$ cat config.mk
export PLATFORM = ihp-sg13g2
export DESIGN_NAME = add
export DESIGN_NICKNAME = d
export VERILOG_FILES = /design/src/rtl/add_pkg.sv /design/src/rtl/add_core.sv /design/src/rtl/add.sv
export SDC_FILE = /design/constraint.sdc
export NUM_CORES = 1
export LEC_CHECK = 0
export ABC_CLOCK_PERIOD_IN_PS = 1670
export BUFFER_PORTS_ARGS = -buffer_cell sg13g2_buf_2
export CAP_MARGIN = 40
export CORE_UTILIZATION = 51
export CTS_CLUSTER_DIAMETER = 150
export DETAILED_ROUTE_END_ITERATION = 8
export GPL_ROUTABILITY_DRIVEN = 0
export GPL_TIMING_DRIVEN = 1
export PLACE_DENSITY = 0.9
export SLEW_MARGIN = 5
export SYNTH_ARGS = -nofsm -noshare
export SYNTH_HDL_FRONTEND = slang
export SYNTH_SLANG_ARGS = --single-unit
$ cat constraint.sdc
create_clock -name clk_i -period 1.67 [get_ports clk_i]
set_input_delay 0.334 -clock clk_i [delete_from_list [all_inputs] [get_ports clk_i]]
set_output_delay 0.334 -clock clk_i [all_outputs]
set_load 0.02 [all_outputs]
$ cat src/rtl/add_pkg.sv
// add_pkg: shared program-counter constants for the add block
package add_pkg;
  localparam int PC_WIDTH = 32;
  localparam int PC_INC = 4;
endpackage

$ cat src/rtl/add_core.sv
// add_core: combinational program-counter incrementer with carry-out
module add_core #(
  parameter int WIDTH = 32,
  parameter int INC = 4
) (
  input  logic [WIDTH-1:0] pc_i,
  output logic [WIDTH-1:0] sum_o,
  output logic             carry_o
);
  assign {carry_o, sum_o} = {1'b0, pc_i} + (WIDTH+1)'(INC);
endmodule

$ cat src/rtl/add.sv
// add: program-counter incrementer with enabled capture of sum, carry and misalignment
module add
  import add_pkg::*;
#(
  parameter int WIDTH = PC_WIDTH,
  parameter int INC = PC_INC
) (
  input  logic             clk_i,
  input  logic             rst_ni,
  input  logic [WIDTH-1:0] pc_i,
  input  logic             cap_en_i,
  output logic [WIDTH-1:0] pc_four_o,
  output logic [WIDTH-1:0] pc_four_q_o,
  output logic             wrap_q_o,
  output logic             misalign_q_o
);
  logic carry;
  add_core #(.WIDTH(WIDTH), .INC(INC)) u_core (
    .pc_i   (pc_i),
    .sum_o  (pc_four_o),
    .carry_o(carry)
  );
  always_ff @(posedge clk_i) begin
    if (!rst_ni) begin
      pc_four_q_o  <= '0;
      wrap_q_o     <= 1'b0;
      misalign_q_o <= 1'b0;
    end else if (cap_en_i) begin
      pc_four_q_o  <= pc_four_o;
      wrap_q_o     <= carry;
      misalign_q_o <= |pc_i[1:0];
    end
  end
endmodule

==> impl_metrics.json <==
{
  "timing.rr.end": "pc_four_q_o[31]",
  "finClkSkew_ps": 0,
  "power_density_nw_per_um2": 324,
  "critPathRequiredTime_ps": 1340,
  "min_from": "pc_i[0]",
  "peakVddDrop_v": 0.00393,
  "cts-htree-levels": 3,
  "hold_depth": 3,
  "metal4_length_um": 691,
  "hold_path_class": "in2reg",
  "min_to": "pc_four_q_o[0]",
  "yosysUniqueCellTypes": 29,
  "die_y_um": 127,
  "r2r_slack_ps": 1110,
  "cts_buffer_depth": 2,
  "fmax_ghz": 0.601,
  "drive_gt1_frac": 0.263,
  "grt_pass1_wl_mm": 17.4,
  "well_tap_count": 0,
  "synthSimpleGateAreaFrac": 0.353,
  "ant_nets": 0,
  "clock_latency_ps": 230,
  "fin_crit_sh": 0.996,
  "startpoint_type": "input port",
  "drc": 0,
  "synth-xor-area-share": 0.0880,
  "drt_iter0_markers": 215,
  "synthMuxAreaShare": 0.00846,
  "yosysSeqAreaShare": 0.388,
  "dp_hpwl_mm": 9.25,
  "diodes": 0,
  "dr.pass1.iters": 4,
  "area_growth_syn_to_layout_pct": 39.2,
  "synth_compound_area_frac": 0.104,
  "routed_wire_length_per_instance_um": 23.6,
  "drv_slew": 0,
  "clkTransAtPathRegs_ps": 40,
  "p_int_mw": 1.50,
  "p_seq_frac": 0.606,
  "metal3_length_mm": 4.65,
  "finish.utilization": 0.753,
  "drt-vias-per-instance": 5.78,
  "die_w_um": 127,
  "start_util": 0.541,
  "nNetsFinal": 521,
  "grt_pass1_vias": 2696,
  "synth_comb_area_leader": "simple AND/OR/NAND/NOR gates",
  "cts_root_buf": "buf_4",
  "power.share.switching": 0.228,
  "cp_max_fo": 4,
  "crit_path_end_kind": "output port",
  "maxCapViolations": 0,
  "placed_cells": 466,
  "via_count": 2830,
  "numCtsBuffers": 9,
  "setup_violations": 0,
  "overflow": 0,
  "synth_warnings": 1,
  "clock_power_share": 0.218,
  "final.setup.tns_ps": 0,
  "track_usage": 0.0989,
  "num_rows": 23,
  "power_switching_mw": 0.441,
  "wl_metal2_mm": 6.20,
  "leakage_nw": 155,
  "period_needed_ps": 1660,
  "status": "finished, final reports clean",
  "rr_worst_depth": 3,
  "core_area_um2": 7930,
  "cts_tree": "done",
  "regToRegStartpoint": "pc_four_q_o[31]",
  "layout.cells.non_filler": 490,
  "drv_fanout": 0,
  "rsz0062_at_grt": "true",
  "cts.sinks": 34,
  "hold_viol_final": 0,
  "worstSetupPathType": "in2out",
  "cp.arrival_ps": 1330,
  "synth_seq_cells": 34,
  "ios": 101,
  "critPathLaunch": "pc_i[25]",
  "grt_max_degree": 9,
  "antenna_found_initial": 0,
  "syn_area_um2": 4290,
  "dieArea_um2": 16100,
  "io_buffer_count": 100,
  "max_slew_margin": 0.892,
  "worst_slew_pin_slew_ps": 271,
  "syn_area_per_cell_um2": 14.3,
  "hold_buffers": 0,
  "synth_cells": 300,
  "drt-total-wl_mm": 11.5,
  "design_power_total_mw": 1.94,
  "hold_ws_ps": 290,
  "power_frac_comb": 0.176
}
[how the worst max path moves through the flow]
stage and endpoint:
2_1_floorplan pc_four_o[31], 3_3_place_gp pc_four_o[24], 3_5_place_dp pc_four_o[26], 4_1_cts pc_four_o[15], 5_1_grt pc_four_o[30], 6_report pc_four_o[30]
[cell type report]
class                   instances  area [um2]
clock buffers                   9         131
tie cells                      34         247
fillers                       376        1960
inverters                      17        92.5
multi-input cells             229        2420
flip-flops and latches         34        1670
clock inverters                 6        32.7
repair buffers                161        1380
[per-stage QoR]
| step | setup slack (ps) | cell area [um2] |
|---|---|---|
| finish | 7.44 | 5970 |
| global route | -60.3 | 5970 |
| CTS | 15.2 | 5870 |
| detailed placement | -16.8 | 5680 |
| global placement | 31.8 | 5680 |
| floorplan | 103 | 4530 |
[cells in the mapped netlist (all sizes together)]
cell type,instances,area [um2]
nor4,11,142
or3,2,25.4
or2,4,36.3
nand2b,11,99.8
or4,1,14.5
a21oi,23,209
xor2,4,58.1
inv,17,92.5
mux2,2,36.3
nor2b,1,9.07
and4,16,232
nand3,23,209
nand4,11,120
tiehi,1,7.26
o21ai,22,200
buf,19,151
a21o,2,25.4
and2,3,27.2
nor3,26,243
a22oi,1,10.8
nand2,24,174
dfrbpq,34,1670
xnor2,22,319
nor2,13,94.3
and3,7,88.9
[registers in the layout (all words and copies together) (netlist names)]
signal,cells
misalign_q_o,1
pc_four_q_o,32
wrap_q_o,1
[power by group through the flow]
stage	clock network (mW)	logic [mW]	registers [mW]
6_report	0.422	0.341	1.17
5_1_grt	0.476	0.372	1.18
3_3_place_gp	0	0.325	1.18
4_1_cts	0.435	0.337	1.17
2_1_floorplan	0	0.140	1.21
3_5_place_dp	0	0.334	1.19
[metal layers]
metal   track usage  part of all wire
Metal4      0.00564             0.060
Metal2        0.270              0.54
Metal5            0          0.000087
Metal3        0.137              0.40
[critical path, cell delays in order]
cell,delay (ps)
buf_2,80
nand4_1,230
buf_1,150
or4_1,220
nor2_1,80
xor2_1,110
buf_2,120
[placed cells by master, fill, tap and decap left out, drive strengths merged, types with 16 or more instances in the layout]
master | Yosys | final
nand3 | 23 | 23
xnor2 | 22 | 22
inv | 17 | 23
dfrbpq | 34 | 34
o21ai | 22 | 22
and4 | 16 | 16
nor3 | 26 | 26
a21oi | 23 | 23
nand2 | 24 | 24
tiehi | 1 | 34
buf | 19 | 170
[cells by family after synthesis]
kind of cell,Yosys count
buffers and inverters,36
AND/OR/NAND/NOR,153
AO/OA/AOI/OAI,48
multiplexers,2
other,1
XOR/XNOR,26
flip-flops,34
[what timing repair did]
item / in CTS / in global routing
gates resized for setup: 0 / 9
setup endpoints to repair: 4 / 17
setup buffers: 3 / 6
pin swaps: 1 / 4
No activity file was read; power rests on OpenSTA's default activity.
